This run uses the IHP SG13G2 PDK with a modified .lib file. The gates' delay, capacitance and power values were changed, so the results differ from those of the original IHP SG13G2. The other PDK files (.lef, .gds, wire RC) are unchanged.

==> src/rtl/instr_router.sv <==
// Instruction router: steers each accepted word into the self, left or right
// channel FIFO, or into all three for a broadcast, with an independent valid/ready drain per channel.
module instr_router #(
  parameter int WIDTH = 32,
  parameter int DEPTH = 4,
  parameter int CNT_W = 3
) (
  input  logic             clk,
  input  logic             reset,
  input  logic             in_valid,
  output logic             in_ready,
  input  logic [1:0]       in_dest,
  input  logic [WIDTH-1:0] in_instr,
  output logic             self_valid,
  output logic             left_valid,
  output logic             right_valid,
  input  logic             self_ready,
  input  logic             left_ready,
  input  logic             right_ready,
  output logic [WIDTH-1:0] self_instr,
  output logic [WIDTH-1:0] left_instr,
  output logic [WIDTH-1:0] right_instr,
  output logic [CNT_W-1:0] self_count,
  output logic [CNT_W-1:0] left_count,
  output logic [CNT_W-1:0] right_count,
  output logic [2:0]       check
);

  localparam int PTR_W = $clog2(DEPTH);
  localparam int NCH   = 3;  // channel index: 0 self, 1 left, 2 right

  logic [NCH-1:0]   tgt, full, ch_valid, ch_ready, push, pop;
  logic [NCH-1:0]   check_q;
  logic             accept;
  logic [CNT_W-1:0] count [NCH];
  logic [PTR_W-1:0] head  [NCH];
  logic [PTR_W-1:0] tail  [NCH];
  logic [WIDTH-1:0] mem   [NCH][DEPTH];
  logic [WIDTH-1:0] head_word [NCH];

  // NOTE: every signal driven from always_comb gets a value on every path, so no latch is inferred.
  always_comb begin
    tgt = '0;
    unique case (in_dest)
      2'b00: tgt = 3'b010;
      2'b01: tgt = 3'b001;
      2'b10: tgt = 3'b100;
      2'b11: tgt = 3'b111;
    endcase
  end

  always_comb begin
    for (int i = 0; i < NCH; i++) begin
      full[i]      = (count[i] == CNT_W'(DEPTH));
      ch_valid[i]  = (count[i] != '0);
      head_word[i] = ch_valid[i] ? mem[i][head[i]] : '0;
    end
  end

  // Broadcast is blocked if any channel is full, which keeps it all-or-nothing.
  assign in_ready = ~|(tgt & full);
  assign accept   = in_valid & in_ready;
  assign push     = tgt & {NCH{accept}};
  assign ch_ready = {right_ready, left_ready, self_ready};
  assign pop      = ch_valid & ch_ready;

  // NOTE: sequential state uses non-blocking assignments so every register samples pre-edge values.
  always_ff @(posedge clk) begin
    if (reset) begin
      for (int i = 0; i < NCH; i++) begin
        count[i] <= '0;
        head[i]  <= '0;
        tail[i]  <= '0;
      end
      check_q <= '0;
    end else begin
      for (int i = 0; i < NCH; i++) begin
        if (push[i]) tail[i] <= tail[i] + 1'b1;
        if (pop[i])  head[i] <= head[i] + 1'b1;
        unique case ({push[i], pop[i]})
          2'b10:   count[i] <= count[i] + 1'b1;
          2'b01:   count[i] <= count[i] - 1'b1;
          default: count[i] <= count[i];
        endcase
      end
      check_q <= push;
    end
  end

  // NOTE: storage is not reset; clearing the counts already hides stale entries.
  always_ff @(posedge clk) begin
    for (int i = 0; i < NCH; i++) begin
      if (push[i] && !reset) mem[i][tail[i]] <= in_instr;
    end
  end

  assign self_valid  = ch_valid[0];
  assign left_valid  = ch_valid[1];
  assign right_valid = ch_valid[2];
  assign self_instr  = head_word[0];
  assign left_instr  = head_word[1];
  assign right_instr = head_word[2];
  assign self_count  = count[0];
  assign left_count  = count[1];
  assign right_count = count[2];
  assign check       = check_q;

endmodule

==> config.mk <==
export PLATFORM = ihp-sg13g2
export DESIGN_NAME = instr_router
export DESIGN_NICKNAME = d
export VERILOG_FILES = /design/src/rtl/instr_router.sv
export SDC_FILE = /design/constraint.sdc
export NUM_CORES = 1
export LEC_CHECK = 0
export ABC_CLOCK_PERIOD_IN_PS = 4500
export BUFFER_PORTS_ARGS = -buffer_cell sg13g2_buf_2
export CAP_MARGIN = 20
export CORE_ASPECT_RATIO = 0.7
export CORE_MARGIN = 20
export CORE_UTILIZATION = 60
export DETAILED_ROUTE_END_ITERATION = 8
export GPL_TIMING_DRIVEN = 0
export LIB_FILES = /design/modified/sg13g2_stdcell_typ_1p20V_25C.lib
export PLACE_DENSITY = 0.83
export SYNTH_ARGS = -nofsm -noshare
export SYNTH_HDL_FRONTEND = slang
export SYNTH_SLANG_ARGS = --single-unit
==> constraint.sdc <==
create_clock -name clk -period 4.5 [get_ports clk]
set_clock_uncertainty 0.15 [all_clocks]
set_input_delay 0.225 -clock clk [delete_from_list [all_inputs] [get_ports clk]]
set_output_delay 0.225 -clock clk [all_outputs]
set_load 0.02 [all_outputs]
==> ihp-sg13g2_excerpts/config.mk <==
# Some lines of ihp-sg13g2/config.mk
# A value set with ?= is a default, which the design's own settings replace.
export DONT_USE_CELLS += \
sg13g2_lgcp_1 \
sg13g2_sighold \
sg13g2_slgcp_1 \
sg13g2_dfrbp_2
export IO_PLACER_V ?= Metal2
export IO_PLACER_H ?= Metal3
export MIN_ROUTING_LAYER    ?= Metal2
export MAX_ROUTING_LAYER    ?= Metal5
==> ihp-sg13g2_excerpts/tech.lef <==
# Some lines of ihp-sg13g2/lef/sg13g2_tech.lef
LAYER Metal1
  TYPE ROUTING ;
  DIRECTION HORIZONTAL ;
  PITCH 0.42 ;
  WIDTH 0.16 ;
END Metal1
LAYER Metal2
  TYPE ROUTING ;
  DIRECTION VERTICAL ;
  PITCH 0.48 ;
  WIDTH 0.20 ;
END Metal2
LAYER Metal3
  TYPE ROUTING ;
  DIRECTION HORIZONTAL ;
  PITCH 0.42 ;
  WIDTH 0.20 ;
END Metal3
LAYER Metal4
  TYPE ROUTING ;
  DIRECTION VERTICAL ;
  PITCH 0.48 ;
  WIDTH 0.20 ;
END Metal4
LAYER Metal5
  TYPE ROUTING ;
  DIRECTION HORIZONTAL ;
  PITCH 0.42 ;
  WIDTH 0.20 ;
END Metal5
# Some lines of ihp-sg13g2/lef/sg13g2_stdcell.lef
SITE CoreSite
  CLASS CORE ;
  SIZE 0.48 BY 3.78 ;
END CoreSite
==> ihp-sg13g2_excerpts/setRC.tcl <==
# Some lines of ihp-sg13g2/setRC.tcl
# Resistance in kohm and capacitance in pF, per um of wire. Final timing uses extracted values instead.
set_layer_rc -layer Metal2 -resistance 2.53519E-03 -capacitance 1.69121E-04
set_layer_rc -layer Metal3 -resistance 1.54329E-03 -capacitance 1.82832E-04
set_layer_rc -layer Metal4 -resistance 6.31424E-04 -capacitance 1.66454E-04
set_layer_rc -layer Metal5 -resistance 6.84051E-04 -capacitance 8.57431E-05
set_wire_rc -signal -resistance 2.07259E-03 -capacitance 1.73072E-04
set_wire_rc -clock -resistance 2.48603E-03 -capacitance 1.44812E-04
==> ihp-sg13g2_excerpts/modified/cells.lib <==
/* Modified .lib (not the original IHP SG13G2 values) */
/* Excerpt of the modified library that the flow read. It holds, for a selection of cell families,
   the type with the most instances after synthesis (run 1). It also covers part of the worst setup
   path after synthesis (run 1). Delay tables are given for some arcs of that path, cut to the rows
   and columns near its slews and loads. Where several tables fit an arc's edges, the slowest sets
   its delay; tables that set no delay on this path are left out. Further tables are examples, with
   their first few index points only. Other cells, attributes and tables are omitted. */
/* /design/modified/sg13g2_stdcell_typ_1p20V_25C.lib (modified) */
library (sg13g2_stdcell_typ_1p20V_25C) {
  delay_model : table_lookup;
  capacitive_load_unit (1,pf);
  leakage_power_unit : "1pW";
  time_unit : "1ns";
  voltage_unit : "1V";
  nom_voltage : 1.2;
  power_lut_template (POWER_7x7ds1) {
    variable_1 : input_transition_time;
    variable_2 : total_output_net_capacitance;
  }
  lu_table_template (TIMING_DELAY_7x7ds1) {
    variable_1 : input_net_transition;
    variable_2 : total_output_net_capacitance;
  }
  power_lut_template (passive_POWER_7x1ds1) {
    variable_1 : input_transition_time;
  }
  cell (sg13g2_a21oi_1) {
    area : 9.072;
    cell_leakage_power : 121.346;
    pin (Y) {
      direction : "output";
      function : "!((A1*A2)+B1)";
      timing () {
        related_pin : "A1";
        timing_sense : negative_unate;
        timing_type : combinational;
        cell_rise (TIMING_DELAY_7x7ds1) {
          index_1 ("0.0186, 0.0966");
          index_2 ("0.001, 0.0234");
          values ( \
            "0.041281, 0.157259", \
            "0.0639301, 0.185823" \
          );
        }
      }
    }
    pin (A1) {
      direction : "input";
      capacitance : 0.00280295;
    }
    pin (A2) {
      direction : "input";
      capacitance : 0.00283603;
    }
    pin (B1) {
      direction : "input";
      capacitance : 0.00267681;
    }
  }
  cell (sg13g2_and2_1) {
    area : 9.072;
    cell_leakage_power : 97.7031;
    pin (X) {
      direction : "output";
      function : "(A*B)";
      timing () {
        related_pin : "A";
        timing_sense : positive_unate;
        timing_type : combinational;
        cell_rise (TIMING_DELAY_7x7ds1) {
          index_1 ("0.0186, 0.0966");
          index_2 ("0.001, 0.0234");
          values ( \
            "0.0464082, 0.0945574", \
            "0.068941, 0.117772" \
          );
        }
      }
    }
    pin (A) {
      direction : "input";
      capacitance : 0.00284767;
    }
    pin (B) {
      direction : "input";
      capacitance : 0.00284045;
    }
  }
  cell (sg13g2_buf_1) {
    area : 7.2576;
    cell_leakage_power : 82.7377;
    pin (X) {
      direction : "output";
      function : "A";
      internal_power () {
        related_pin : "A";
        rise_power (POWER_7x7ds1) {
          index_1 ("0.0186, 0.0966");
          index_2 ("0.001, 0.0234");
          values ( \
            "0.0112574, 0.0120651", \
            "0.0107228, 0.0113848" \
          );
        }
      }
    }
    pin (A) {
      direction : "input";
      capacitance : 0.00205968;
    }
  }
  cell (sg13g2_buf_4) {
    area : 14.5152;
    pin (X) {
      direction : "output";
      function : "A";
      timing () {
        related_pin : "A";
        timing_sense : positive_unate;
        timing_type : combinational;
        cell_fall (TIMING_DELAY_7x7ds1) {
          index_1 ("0.0966, 0.174");
          index_2 ("0.001, 0.0936");
          values ( \
            "0.116819, 0.193114", \
            "0.145694, 0.224431" \
          );
        }
      }
    }
    pin (A) {
      direction : "input";
      capacitance : 0.00336896;
    }
  }
  cell (sg13g2_dfrbpq_1) {
    area : 48.9888;
    cell_leakage_power : 474.78;
    pin (Q) {
      direction : "output";
      function : "IQ";
      timing () {
        related_pin : "CLK";
        timing_sense : non_unate;
        timing_type : rising_edge;
        cell_rise (TIMING_DELAY_7x7ds1) {
          index_1 ("0.0186, 0.0966, 0.174");
          index_2 ("0.001, 0.0234");
          values ( \
            "0.15006, 0.212694", \
            "0.186128, 0.249314", \
            "0.21077, 0.27384" \
          );
        }
      }
    }
    pin (CLK) {
      direction : "input";
      capacitance : 0.00315744;
      internal_power () {
        rise_power (passive_POWER_7x1ds1) {
          index_1 ("0.0186, 0.0966");
          values ( \
            "0.012041, 0.0116199" \
          );
        }
      }
    }
    pin (D) {
      direction : "input";
      capacitance : 0.00161837;
    }
    pin (RESET_B) {
      direction : "input";
      capacitance : 0.00579879;
    }
    ff (IQ,IQN) {
      clear : "RESET_B'";
      clocked_on : "CLK";
      next_state : "D";
    }
  }
  cell (sg13g2_inv_1) {
    area : 5.4432;
    cell_leakage_power : 44.7323;
    pin (Y) {
      direction : "output";
      function : "!(A)";
      timing () {
        related_pin : "A";
        timing_sense : negative_unate;
        timing_type : combinational;
        cell_rise (TIMING_DELAY_7x7ds1) {
          index_1 ("0.0186, 0.0966");
          index_2 ("0.001, 0.0234, 0.039");
          values ( \
            "0.0148066, 0.0611258, 0.0922586", \
            "0.02868, 0.0917129, 0.124086" \
          );
        }
      }
    }
    pin (A) {
      direction : "input";
      capacitance : 0.00344094;
    }
  }
  cell (sg13g2_mux2_1) {
    area : 18.144;
    cell_leakage_power : 221.705;
    pin (X) {
      direction : "output";
      function : "(!S*A0)+(S*A1)";
      timing () {
        related_pin : "S";
        timing_sense : negative_unate;
        timing_type : combinational;
        when : "(A0 * !A1)";
        cell_fall (TIMING_DELAY_7x7ds1) {
          index_1 ("0.0186, 0.0966");
          index_2 ("0.001, 0.0234");
          values ( \
            "0.135835, 0.20059", \
            "0.168552, 0.233237" \
          );
        }
      }
      internal_power () {
        related_pin : "S";
        rise_power (POWER_7x7ds1) {
          index_1 ("0.0186, 0.0966");
          index_2 ("0.001, 0.0234");
          values ( \
            "0.00998445, 0.0104031", \
            "0.00988397, 0.0102814" \
          );
        }
      }
    }
    pin (A0) {
      direction : "input";
      capacitance : 0.00247469;
    }
    pin (A1) {
      direction : "input";
      capacitance : 0.0025673;
    }
    pin (S) {
      direction : "input";
      capacitance : 0.00449478;
    }
  }
  cell (sg13g2_nand2_1) {
    area : 7.2576;
    cell_leakage_power : 60.9342;
    pin (Y) {
      direction : "output";
      function : "!(A*B)";
    }
    pin (A) {
      direction : "input";
      capacitance : 0.00236646;
    }
    pin (B) {
      direction : "input";
      capacitance : 0.00244206;
    }
  }
  cell (sg13g2_nand4_1) {
    area : 10.8864;
    pin (Y) {
      direction : "output";
      function : "!(A*B*C*D)";
      timing () {
        related_pin : "B";
        timing_sense : negative_unate;
        timing_type : combinational;
        cell_fall (TIMING_DELAY_7x7ds1) {
          index_1 ("0.0186, 0.0966");
          index_2 ("0.001, 0.0234, 0.039");
          values ( \
            "0.0762088, 0.266642, 0.397539", \
            "0.103902, 0.300911, 0.43245" \
          );
        }
      }
    }
    pin (A) {
      direction : "input";
      capacitance : 0.00235424;
    }
    pin (B) {
      direction : "input";
      capacitance : 0.00246848;
    }
    pin (C) {
      direction : "input";
      capacitance : 0.00248384;
    }
    pin (D) {
      direction : "input";
      capacitance : 0.00245946;
    }
  }
  cell (sg13g2_nor2b_1) {
    area : 9.072;
    cell_leakage_power : 143.284;
    pin (Y) {
      direction : "output";
      function : "!(A+!B_N)";
    }
    pin (A) {
      direction : "input";
      capacitance : 0.00286501;
    }
    pin (B_N) {
      direction : "input";
      capacitance : 0.00222061;
    }
  }
  cell (sg13g2_nor4_2) {
    area : 21.7728;
    pin (Y) {
      direction : "output";
      function : "!(A+B+C+D)";
      timing () {
        related_pin : "D";
        timing_sense : negative_unate;
        timing_type : combinational;
        cell_rise (TIMING_DELAY_7x7ds1) {
          index_1 ("0.0186, 0.0966");
          index_2 ("0.001, 0.0468");
          values ( \
            "0.0591526, 0.322918", \
            "0.0822103, 0.347254" \
          );
        }
      }
    }
    pin (A) {
      direction : "input";
      capacitance : 0.0056437;
    }
    pin (B) {
      direction : "input";
      capacitance : 0.00560282;
    }
    pin (C) {
      direction : "input";
      capacitance : 0.00555862;
    }
    pin (D) {
      direction : "input";
      capacitance : 0.00542329;
    }
  }
  cell (sg13g2_o21ai_1) {
    area : 9.072;
    cell_leakage_power : 102.578;
    pin (Y) {
      direction : "output";
      function : "!((A1+A2)*B1)";
      timing () {
        related_pin : "A1";
        timing_sense : negative_unate;
        timing_type : combinational;
        cell_rise (TIMING_DELAY_7x7ds1) {
          index_1 ("0.0186, 0.0966, 0.174");
          index_2 ("0.001, 0.0234, 0.039");
          values ( \
            "0.0487943, 0.163248, 0.241618", \
            "0.0696043, 0.186903, 0.265481", \
            "0.0831353, 0.207148, 0.286013" \
          );
        }
      }
    }
    pin (A1) {
      direction : "input";
      capacitance : 0.00343898;
    }
    pin (A2) {
      direction : "input";
      capacitance : 0.00340741;
    }
    pin (B1) {
      direction : "input";
      capacitance : 0.00327382;
    }
  }
  cell (sg13g2_or3_1) {
    area : 12.7008;
    cell_leakage_power : 64.6192;
    pin (X) {
      direction : "output";
      function : "(A+B+C)";
      timing () {
        related_pin : "A";
        timing_sense : positive_unate;
        timing_type : combinational;
        cell_rise (TIMING_DELAY_7x7ds1) {
          index_1 ("0.0186, 0.0966, 0.174");
          index_2 ("0.001, 0.0234");
          values ( \
            "0.0438984, 0.089894", \
            "0.0717006, 0.117964", \
            "0.0906025, 0.137609" \
          );
        }
      }
    }
    pin (A) {
      direction : "input";
      capacitance : 0.00272394;
    }
    pin (B) {
      direction : "input";
      capacitance : 0.00265401;
    }
    pin (C) {
      direction : "input";
      capacitance : 0.00252323;
    }
  }
  cell (sg13g2_tiehi) {
    area : 7.2576;
    cell_leakage_power : 29.6137;
    pin (L_HI) {
      direction : "output";
      function : "1";
    }
  }
  cell (sg13g2_xnor2_1) {
    area : 14.5152;
    cell_leakage_power : 149.971;
    pin (Y) {
      direction : "output";
      function : "!(A^B)";
      timing () {
        related_pin : "A";
        timing_sense : positive_unate;
        timing_type : combinational;
        when : "B";
        cell_fall (TIMING_DELAY_7x7ds1) {
          index_1 ("0.0186, 0.0966");
          index_2 ("0.001, 0.0234");
          values ( \
            "0.0847197, 0.19986", \
            "0.127013, 0.242396" \
          );
        }
      }
    }
    pin (A) {
      direction : "input";
      capacitance : 0.00494718;
    }
    pin (B) {
      direction : "input";
      capacitance : 0.00447771;
    }
  }
}
(results with the modified .lib)
-- Use of the excerpt's cells after synthesis (run 1)
- instances and area (cell ; count ; area (sq um)):
    dfrbpq_1 ; 408 ; 19987.4
    mux2_1 ; 385 ; 6985.4
    buf_1 ; 115 ; 834.6
    nor2b_1 ; 73 ; 662.3
    and2_1 ; 45 ; 408.2
    xnor2_1 ; 11 ; 159.7
    a21oi_1 ; 11 ; 99.8
    buf_4 ; 10 ; 145.2
    nand2_1 ; 10 ; 72.6
    inv_1 ; 10 ; 54.4
    nand4_1 ; 8 ; 87.1
    o21ai_1 ; 6 ; 54.4
    nor4_2 ; 3 ; 65.3
    or3_1 ; 1 ; 12.7
    tiehi ; 1 ; 7.3
    types not in the excerpt (16) ; 194 ; 5559.2
    total ; 1291 ; 35195.7

-- Worst setup path after synthesis (run 1), arc by arc
No wires, ideal clock.
- kind: input to register
- input arrival: 0.2250 ns
- arcs (cell ; timing arc ; edges ; slew at the input (ns) ; fanout ; output load (pF) ; cell delay (ns)):
    buf_16 ; A->X ; fall->fall ; 0.0000 ; 8 ; 0.0231 ; 0.0681
    xnor2_1 ; A->Y ; fall->fall ; 0.0231 ; 5 ; 0.0123 ; 0.1453
    nand3_1 ; C->Y ; fall->rise ; 0.1084 ; 1 ; 0.0079 ; 0.0956
    buf_8 ; A->X ; rise->rise ; 0.0723 ; 8 ; 0.0209 ; 0.1051
    nand4_1 ; B->Y ; rise->fall ; 0.0309 ; 1 ; 0.0032 ; 0.0996
    buf_4 ; A->X ; fall->fall ; 0.1022 ; 9 ; 0.0348 ; 0.1468
    nor4_2 ; D->Y ; fall->rise ; 0.0506 ; 1 ; 0.0079 ; 0.1086
    buf_8 ; A->X ; rise->rise ; 0.1238 ; 5 ; 0.0564 ; 0.1457
    buf_16 ; A->X ; rise->rise ; 0.0529 ; 10 ; 0.0454 ; 0.0952
    mux2_1 ; S->X ; rise->fall ; 0.0313 ; 1 ; 0.0016 ; 0.1430
- arrival time: 1.3779 ns
- data required time: 4.2326 ns
- slack: 2.8547 ns

(results with the modified .lib)
==> impl_metrics.tcl, run 1 <==
set metrics [dict create \
    drc 0 \
    whs_path_depth 2 \
    rsz0062_at_grt "no" \
    dpl.hpwl_um 53700 \
    crit_arrival_ns 3.17 \
    setup_viol 0 \
    slowest_stage "dlygate4sd3_1" \
    max_stage_delay_ns 0.45 \
    whs_endpoint "mem[0][213]" \
    r2r_end "mem[0][173]" \
    synthesis.area_um2 35200 \
    cts_resized 0 \
    ys_seq_area_frac 0.568 \
    clock-sinks 408 \
    synth_top_area_frac 0.568 \
    hold_viol_final 0 \
    start_kind "input pin" \
    dieArea_um2 79900 \
    ir_drop_v 0.00367 \
    wl_metal3_um 33000 \
    grt_usage 0.113 \
    cp_data_required_time_ns 4.56 \
    wirelength_um 70000 \
    grt_pass1_vias 12700 \
    tap_cells 0 \
    yosysTopAreaCell "dfrbpq_1" \
    fin_setup_tns_ns 0 \
    fillers 2048 \
    post_drt_via_cell_ratio 5.76 \
    antenna_found_initial 0 \
    grt_pass1_wl_um 102000 \
    htreeDepth 3 \
    reg2regPathDepth 12 \
    synth.ff_latch_count 408 \
    power_mw 13.3 \
    firstDrtPassIters 4 \
    worst_slew_pin_slew_ns 0.532 \
    yosys_warnings 2 \
    synth_area_leaders "dfrbpq_1, mux2_1, mux4_1, buf_1, buf_8" \
    worst-path-buf-inv 9 \
    crit_type "in2reg" \
    cts_inserted_buffers 60 \
    min-delay-start "in_instr[21]" \
    p_per_area_nw_per_um2 307 \
    area_growth_pct 23.3 \
    slew_viol_final 0 \
    cts_buffer_depth 3 \
    synthFlopType "dfrbpq_1" \
    clk_latency_ns 0.33 \
    initial_core_util 0.620 \
    regArea_um2 20000 \
    syn_area_per_cell_um2 27.3 \
    cts_tree "built" \
    synthTopCellsByCount "dfrbpq_1, mux2_1, buf_1" \
    ant_nets 0 \
    ys_types 31 \
    reg2reg_slack_ns 2.07 \
    drt_iter0_drc 522 \
    path_cells "dlygate4sd3_1 -> buf_16 -> buf_1 -> xnor2_1 -> nand3_1 -> buf_8 -> and4_1 -> buf_8 -> buf_1 -> nand4_1 -> buf_4 -> buf_8 -> buf_1 -> mux2_1" \
    crit_family "buffers and inverters" \
    status "finished clean" \
    core_area_um2 56800 \
    die_w_um 329 \
    post-synth-top-count-cell "dfrbpq_1" \
    worst_setup_path_end_kind "flop" \
    wl_metal2_um 35900 \
    dr_wl_metal4_um 1090 \
    drive_gt1_frac 0.120 \
    grt_max_degree 11 \
    num_antenna_cells 0 \
    period_share 0.692 \
    ios 152 \
    r2r_start "count[0][0]" \
    path_max_fanout 8 \
    netlist_instances 1291 \
    numPortBuffers 115 \
    grt-ovfl-total 0 \
    leakage_nw 808 \
    period_needed_ns 3.11 \
    drv_fanout 0 \
    post-route-util 0.764 \
    wl_per_cell_um 34.8 \
    rows 52 \
    clkTransAtPathRegs_ns 0.03 \
    multi_input_area_um2 12800 \
    die_h_um 243 \
    gp_congestion 0.489 \
    fin_nets 2048 \
    hp-class "in2reg" \
    maxSlewHeadroom 0.788 \
    max_freq_ghz 0.321 \
    vias 11600 \
    drv_cap 0 \
    cts.root.buffer_cell "buf_16" \
]
sequential cells by signal (all words and copies together), names as in the netlist:
name   cells
check      3
count      9
head       6
mem      384
tail       6
cells by family (layout without fill, tap and decap cells):
| group | Yosys count | count (layout) | synth area share |
|---|---|---|---|
| buffers and inverters | 184 | 497 | 0.0692 |
| and+or+nand+nor | 181 | 181 | 0.0483 |
| AOI/OAI and AO/OA | 21 | 21 | 0.00582 |
| muxes | 481 | 481 | 0.302 |
| DFF | 408 | 408 | 0.568 |
| xor gates and xnor gates | 15 | 15 | 0.00619 |
| other | 1 | 408 | 0.000206 |
worst max path at each step:
stage | start | to | slack, ns | depth (start not counted)
4_1_cts | in_dest[1] | mem[0][368] | 1.44 | 14
2_1_floorplan | in_dest[0] | mem[0][161] | 2.85 | 10
5_1_grt | in_dest[1] | mem[0][368] | 1.28 | 14
3_3_place_gp | head[0][0] | self_instr[13] | 2.40 | 5
6_report | in_dest[1] | mem[0][368] | 1.39 | 14
3_5_place_dp | in_dest[1] | mem[0][368] | 1.63 | 13
cell usage in the layout (no fill, tap or decap), drive strengths merged, types with 10 or more instances in the layout:
cell           n
nand2         10
buf          454
a21oi         11
inv           10
nor2          19
tiehi        408
mux4          96
nor2b         73
xnor2         11
dfrbpq       408
mux2         385
and2          45
dlygate4sd3   33
power breakdown:
part | switching, mW | internal, mW
sequential | 0.232 | 6.34
clock | 1.09 | 4.13
combinational | 0.507 | 1.02
per-layer routing:
metal	vias up	global-route usage	share of wire
Metal5	-	0	0
Metal2	5376	0.264	0.51
Metal3	158	0.193	0.47
Metal1	6042	-	-
Metal4	0	0.00194	0.016
stage by stage:
| step | cells | hold WS [ns] | area (um^2) | setup WS, ns |
|---|---|---|---|---|
| 5_1_grt | 2011 | 0.0105 | 43400 | 1.28 |
| 6_report | 2011 | 0.0374 | 43400 | 1.39 |
| 2_1_floorplan | 1698 | 0.137 | 38100 | 2.85 |
| 3_5_place_dp | 1911 | 0.147 | 39900 | 1.63 |
| 3_3_place_gp | 1813 | 0.145 | 39200 | 2.40 |
| 4_1_cts | 2009 | 0.0168 | 43400 | 1.44 |
repair_timing:
item | CTS | global route
endpoints found under the setup margin | 0 | 0
setup buffers | 0 | 0
hold endpoints to repair | 64 | 0
hold buffers | 33 | 0
area by class of cell:
cell class / instances / area share
flip-flops and latches: 408 / 0.460
multi-input cells: 698 / 0.294
tie cells: 408 / 0.0682
clock buffers: 65 / 0.0679
plain buffers: 174 / 0.0549
repair buffers: 248 / 0.0532
inverters: 10 / 0.00125
No activity file was read; power rests on OpenSTA's default activity.
==> run 2: changes to the inputs <==
==> config.mk (replaced) <==
export PLATFORM = ihp-sg13g2
export DESIGN_NAME = instr_router
export DESIGN_NICKNAME = d
export VERILOG_FILES = /design/src/rtl/instr_router.sv
export SDC_FILE = /design/constraint.sdc
export NUM_CORES = 1
export LEC_CHECK = 0
export ABC_AREA = 1
export ABC_CLOCK_PERIOD_IN_PS = 2800
export BUFFER_PORTS_ARGS = -buffer_cell sg13g2_buf_2
export CAP_MARGIN = 20
export CORE_ASPECT_RATIO = 0.7
export CORE_MARGIN = 20
export CORE_UTILIZATION = 54
export DETAILED_ROUTE_END_ITERATION = 8
export GPL_TIMING_DRIVEN = 0
export LIB_FILES = /design/modified/sg13g2_stdcell_typ_1p20V_25C.lib
export PLACE_DENSITY = 0.78
export SYNTH_ARGS = -nofsm -noshare
export SYNTH_HDL_FRONTEND = slang
export SYNTH_SLANG_ARGS = --single-unit
==> constraint.sdc (replaced) <==
create_clock -name clk -period 2.8 [get_ports clk]
set_clock_uncertainty 0.15 [all_clocks]
set_input_delay 0.14 -clock clk [delete_from_list [all_inputs] [get_ports clk]]
set_output_delay 0.14 -clock clk [all_outputs]
set_load 0.02 [all_outputs]
(results with the modified .lib)
==> run 2 against run 1 <==
Compared with the run above:
- clock-buffer cell count unchanged
- register-to-register slack got worse by 1.9 ns
- utilization decreased by 7.3 points
- area after synthesis increased by 4.0%
- worst setup slack got worse by 1.3 ns
- combinational power increased to 4.5 times the previous value
- critical path depth increased by 5
- sequential share of layout area decreased by 2.1 points
- power increased by 100%
- cell count increased by 51%
- critical path type unchanged
==> impl_metrics.tcl, run 2 <==
set metrics [dict create \
    cts_tree "built" \
    ys_seq_area_frac 0.546 \
    crit_type "in2reg" \
    drv_cap 0 \
    largest_reg_flops 384 \
    switching_power_mw 5.81 \
    setup_viol 0 \
    p_seq_frac 0.432 \
    drv_fanout 0 \
    numPortBuffers 116 \
    mostFrequentLayoutCells "o21ai_1, nand2_1, dfrbpq_1, tiehi, buf_1" \
    wl_per_cell_um 28.1 \
    grt-ovfl-total 0 \
    start_kind "input pin" \
    synthTopCellsByCount "o21ai_1, nand2_1, dfrbpq_1" \
    synthFlopType "dfrbpq_1" \
    worst_slew_pin_slew_ns 0.421 \
    drt_iter0_drc 1107 \
    grt_pass1_vias 17600 \
    pwr-share-clk 0.312 \
    status "finished clean" \
    postCtsSetupRepairBufs 0 \
    grt_pass1_wl_um 129000 \
    slew_viol_final 0 \
    hold_viol_final 0 \
    clk_latency_ns 0.33 \
    syn_area_per_cell_um2 16.4 \
    power_mw 27.0 \
    min-delay-start "in_valid" \
    die_w_um 351 \
    drc 0 \
    wirelength_um 85500 \
    period_needed_ns 2.68 \
    ios 152 \
    ys_types 25 \
    r2r_start "count[2][2]" \
    whs_endpoint "tail[0][2]" \
    num_antenna_cells 0 \
    cts.root.buffer_cell "buf_16" \
    yosysTopAreaCell "dfrbpq_1" \
    synth.ff_latch_count 408 \
    cts_buffer_depth 3 \
    synth_top_area_frac 0.546 \
    final_common_cell "o21ai_1" \
    netlist_instances 2238 \
    hp-class "in2reg" \
    yosys_warnings 2 \
    synth_area_leaders "dfrbpq_1, o21ai_1, nand2_1, a21oi_1, inv_1" \
    p_per_area_nw_per_um2 593 \
    ant_nets 0 \
    gp_congestion 0.500 \
    ir_drop_v 0.0107 \
    crit_arrival_ns 2.74 \
    r2r_end "mem[0][69]" \
    clock-sinks 408 \
    max_freq_ghz 0.373 \
    maxSlewHeadroom 0.832 \
    whs_path_depth 4 \
    initial_core_util 0.556 \
    htreeDepth 3 \
    reg2regPathDepth 17 \
    cts_inserted_buffers 60 \
    core_area_um2 65800 \
    synthesis.area_um2 36600 \
    tap_cells 0 \
    fin_nets 3082 \
    vias 17200 \
    post-synth-top-count-cell "o21ai_1" \
    drive_gt1_frac 0.112 \
    antenna_found_initial 0 \
    rsz0062_at_grt "no" \
    period_share 0.959 \
    dieArea_um2 90600 \
    comb_power_share 0.257 \
    grt_usage 0.122 \
    leakage_nw 1000 \
    swShare 0.215 \
    cp_data_required_time_ns 2.85 \
    path_max_fanout 8 \
    rows 56 \
    firstDrtPassIters 4 \
    area_growth_pct 24.3 \
    p_int_mw 21.2 \
    worst_setup_path_end_kind "flop" \
    fin_setup_tns_ns 0 \
    die_h_um 258 \
    post_drt_via_cell_ratio 5.66 \
    grt_max_degree 9 \
    dpl.hpwl_um 68800 \
    clkTransAtPathRegs_ns 0.03 \
    reg2reg_slack_ns 0.19 \
]
## run 2: worst max-delay path by stage
| stage | from | end | slack (ns) | cells after the start |
|---|---|---|---|---|
| after floorplan | count[1][0] | mem[0][344] | 1.23 | 15 |
| after global placement | in_dest[1] | mem[0][347] | 0.71 | 15 |
| after detailed placement | in_dest[1] | mem[0][367] | -0.02 | 17 |
| after CTS | count[2][2] | mem[0][300] | 0.004 | 17 |
| after global routing | count[2][1] | mem[0][123] | 0.01 | 16 |
| final | in_dest[0] | mem[0][69] | 0.12 | 19 |
## run 2: per-stage QoR
| stage | area (um^2) | std cells | hold slack (ns) | setup slack, ns | util |
|---|---|---|---|---|---|
| floorplan | 39600 | 2645 | 0.0938 | 1.23 | - |
| global placement | 40600 | 2761 | 0.102 | 0.710 | 0.617 |
| detailed placement | 41900 | 2941 | 0.104 | -0.0244 | 0.637 |
| CTS | 45500 | 3045 | 0.00125 | 0.00437 | 0.691 |
| global route | 45500 | 3045 | 0.0333 | 0.0107 | 0.691 |
| finish | 45500 | 3045 | 0.0476 | 0.116 | 0.691 |
## run 2: final cells by class
type,count,area [um^2]
fillers,3067,20300
flip-flops and latches,408,20000
multi-input cells,1402,12500
repair buffers,335,3000
tie cells,408,2960
clock buffers,65,2950
plain buffers,204,2890
inverters,223,1220
## run 2: per-layer routing
layer | track usage | wire [um] | vias to the layer above
Metal1 | - | - | 8804
Metal2 | 0.290 | 43100 | 7911
Metal3 | 0.203 | 39000 | 501
Metal4 | 0.00396 | 3350 | 11
Metal5 | 0 | 118 | -
## run 2: cell families after synthesis
group	share of synthesized area
AOI/OAI and AO/OA	0.176
and+or+nand+nor	0.132
buffers and inverters	0.112
DFF	0.546
muxes	0.0317
xor gates and xnor gates	0.00159
other	0.000198
## run 2: worst max-delay path, stage by stage
cell and delay, ns:
dlygate4sd3_1 0.44, buf_8 0.10, inv_1 0.03, nor2_1 0.03, nand2_1 0.05, nand2_1 0.09, nor2_2 0.08, buf_8 0.10
and3_1 0.09, dlygate4sd3_1 0.43, nand2_1 0.10, inv_2 0.05, nand3_1 0.07, buf_2 0.11, buf_8 0.09, buf_1 0.19
buf_4 0.17, buf_1 0.25, o21ai_1 0.11
## run 2: repair_timing
item / 4_1_cts / 5_1_grt
hold endpoints to repair: 135 / 0
hold buffers: 39 / 0
setup endpoints to repair: 8 / 103
resized for setup: 1 / 5
## run 2: power by group through the flow
stage               logic (mW)  registers, mW  clock network, mW
floorplan                 4.14           11.6                  0
global placement          6.18           11.6                  0
detailed placement        6.76           11.7                  0
CTS                       6.89           11.6               8.43
global route              7.50           11.7               8.64
finish                    6.93           11.6               8.41
==> run 3: changes to the inputs <==
--- a/config.mk
+++ b/config.mk
@@ -7,12 +7,12 @@
 export LEC_CHECK = 0
 export ABC_AREA = 1
 export ABC_CLOCK_PERIOD_IN_PS = 2800
-export BUFFER_PORTS_ARGS = -buffer_cell sg13g2_buf_2
 export CAP_MARGIN = 20
 export CORE_ASPECT_RATIO = 0.7
 export CORE_MARGIN = 20
-export CORE_UTILIZATION = 54
+export CORE_UTILIZATION = 56
 export DETAILED_ROUTE_END_ITERATION = 8
+export DONT_BUFFER_PORTS = 1
 export GPL_TIMING_DRIVEN = 0
 export LIB_FILES = /design/modified/sg13g2_stdcell_typ_1p20V_25C.lib
 export PLACE_DENSITY = 0.78
(results with the modified .lib)
==> run 3 against run 2 <==
Compared with the run above:
- worst hold slack better by 0.0093 ns
- clock power barely moved
- clock-buffer cell count unchanged
- register-to-register slack worse by 0.04 ns
- via count down 1.1%
- sequential share of layout area is 1.0 points higher
- non-clock buffer count is 114 lower
- worst setup slack better by 0.033 ns
- critical path type is now reg2reg
==> impl_metrics.tcl, run 3 (same netlist as run 2, synthesis figures left out) <==
set metrics [dict create \
    ios 152 \
    status "finished clean" \
    drc 0 \
    fin_nets 2968 \
    p_per_area_nw_per_um2 585 \
    antenna_found_initial 0 \
    die_h_um 254 \
    post_drt_via_cell_ratio 5.81 \
    grt_pass1_vias 17300 \
    path_cells "buf_4 -> and2_1 -> nand2_1 -> nand2_1 -> nor2_2 -> buf_8 -> nand3_1 -> buf_4 -> nor2_2 -> nand3_1 -> buf_4 -> buf_16 -> buf_2 -> buf_16 -> buf_1 -> nand2_2 -> o21ai_1" \
    grt-ovfl-total 0 \
    dr_wl_metal4_um 3420 \
    maxSlewHeadroom 0.819 \
    drt_iter0_drc 1063 \
    routed.top_layer "Metal5" \
    wl_metal2_um 43300 \
    cts_inserted_buffers 60 \
    crit_arrival_ns 2.71 \
    numPortBuffers 0 \
    ir_drop_v 0.0116 \
    ant_nets 0 \
    post-route-util 0.701 \
    num_antenna_cells 0 \
    dieArea_um2 87800 \
    max_freq_ghz 0.377 \
    setup_viol 0 \
    die_w_um 346 \
    hp-class "in2reg" \
    vias 17000 \
    drv_fanout 0 \
    clkTransAtPathRegs_ns 0.03 \
    crit_family "buffers and inverters" \
    core_area_um2 63500 \
    firstDrtPassIters 8 \
    hold_viol_final 0 \
    initial_core_util 0.577 \
    crit_type "reg2reg" \
    dpl.hpwl_um 69200 \
    drv_cap 0 \
    worst_slew_pin_slew_ns 0.453 \
    leakage_nw 948 \
    fillers 2919 \
    period_share 0.947 \
    cts.root.buffer_cell "buf_16" \
    rsz0062_at_grt "no" \
    cts_buffer_depth 3 \
    period_needed_ns 2.65 \
    worst_setup_path_end_kind "flop" \
    htreeDepth 3 \
    area_growth_pct 21.5 \
    gp_congestion 0.522 \
    start_kind "flop" \
    path_max_fanout 8 \
    mostFrequentLayoutCells "o21ai_1, nand2_1, dfrbpq_1, tiehi, buf_1" \
    drive_gt1_frac 0.0764 \
    slowest_stage "buf_1" \
    cp_data_required_time_ns 2.85 \
    grt_max_degree 9 \
    worst-path-buf-inv 8 \
    cts_tree "built" \
    max_stage_delay_ns 0.30 \
    rows 55 \
    clk_latency_ns 0.33 \
    slew_viol_final 0 \
    tap_cells 0 \
    grt_usage 0.127 \
    grt_pass1_wl_um 131000 \
    final_common_cell "o21ai_1" \
    wirelength_um 86300 \
    cp_common_cell "buf_4" \
    wl_metal3_um 39500 \
    fin_setup_tns_ns 0 \
    wl_per_cell_um 29.5 \
    clock-sinks 408 \
    largest_reg_flops 384 \
]
==> run 3: changes by cell type in the layout (fill, tap and decap cells not counted), sizes merged <==
| cell | delta |
|---|---|
| dlygate4sd3 | +2 |
| buf | -116 |
==> run 3: layout make-up <==
| cell class | count | area (um^2) | share of cell area |
|---|---|---|---|
| Sequential cell | 408 | 20000 | 0.449 |
| Multi-Input combinational cell | 1402 | 12500 | 0.281 |
| Tie cell | 408 | 2960 | 0.0665 |
| Clock buffer | 65 | 2950 | 0.0663 |
| Buffer | 204 | 2890 | 0.0650 |
| Timing Repair Buffer | 221 | 1980 | 0.0446 |
| Inverter | 223 | 1220 | 0.0274 |
==> run 3: power breakdown <==
part | internal, mW | total [mW] | switching [mW]
Combinational | 2.54 | 5.92 | 3.38
Clock | 6.63 | 8.41 | 1.77
Sequential | 11.1 | 11.7 | 0.555
Total | 20.3 | 26.0 | 5.71
==> run 3: metrics by stage <==
step | worst slack (ns) | power, mW | area, um^2 | hold WS (ns) | std cells
floorplan | 1.23 | 15.7 | 39600 | 0.0938 | 2645
global placement | 0.689 | 16.9 | 39600 | 0.102 | 2645
detailed placement | -0.0591 | 17.5 | 40900 | 0.105 | 2825
CTS | 0.118 | 26.0 | 44500 | 0.0195 | 2931
global route | 0.0161 | 26.9 | 44500 | 0.0485 | 2931
finish | 0.149 | 26.0 | 44500 | 0.0569 | 2931
==> run 3: worst paths after layout <==
kind | endpoint | start | cells past startpoint | slack (ns)
min reg2reg | mem[0][282] | mem[0][282] | 2 | 0.11
max | mem[0][214] | count[2][2] | 17 | 0.15
max reg2reg | mem[0][214] | count[2][2] | 17 | 0.15
min | count[1][0] | in_dest[1] | 6 | 0.06
==> run 3: worst min-delay path, delay by kind of cell <==
kind	cells	cell delay (ns)
compound gates	3	0.16
simple gates	3	0.20
==> run 3: what timing repair did <==
action	CTS	global route
gates cloned	0	0
hold buffers	41	0
setup endpoints to repair	23	17
resized for setup	3	1
setup buffers	0	0
hold endpoints to repair	141	0
==> run 3: per-layer routing <==
| layer | track usage | vias up |
|---|---|---|
| Metal2 | 0.306 | 7939 |
| Metal3 | 0.211 | 513 |
| Metal1 | - | 8576 |
| Metal5 | 0.000538 | - |
| Metal4 | 0.00295 | 10 |
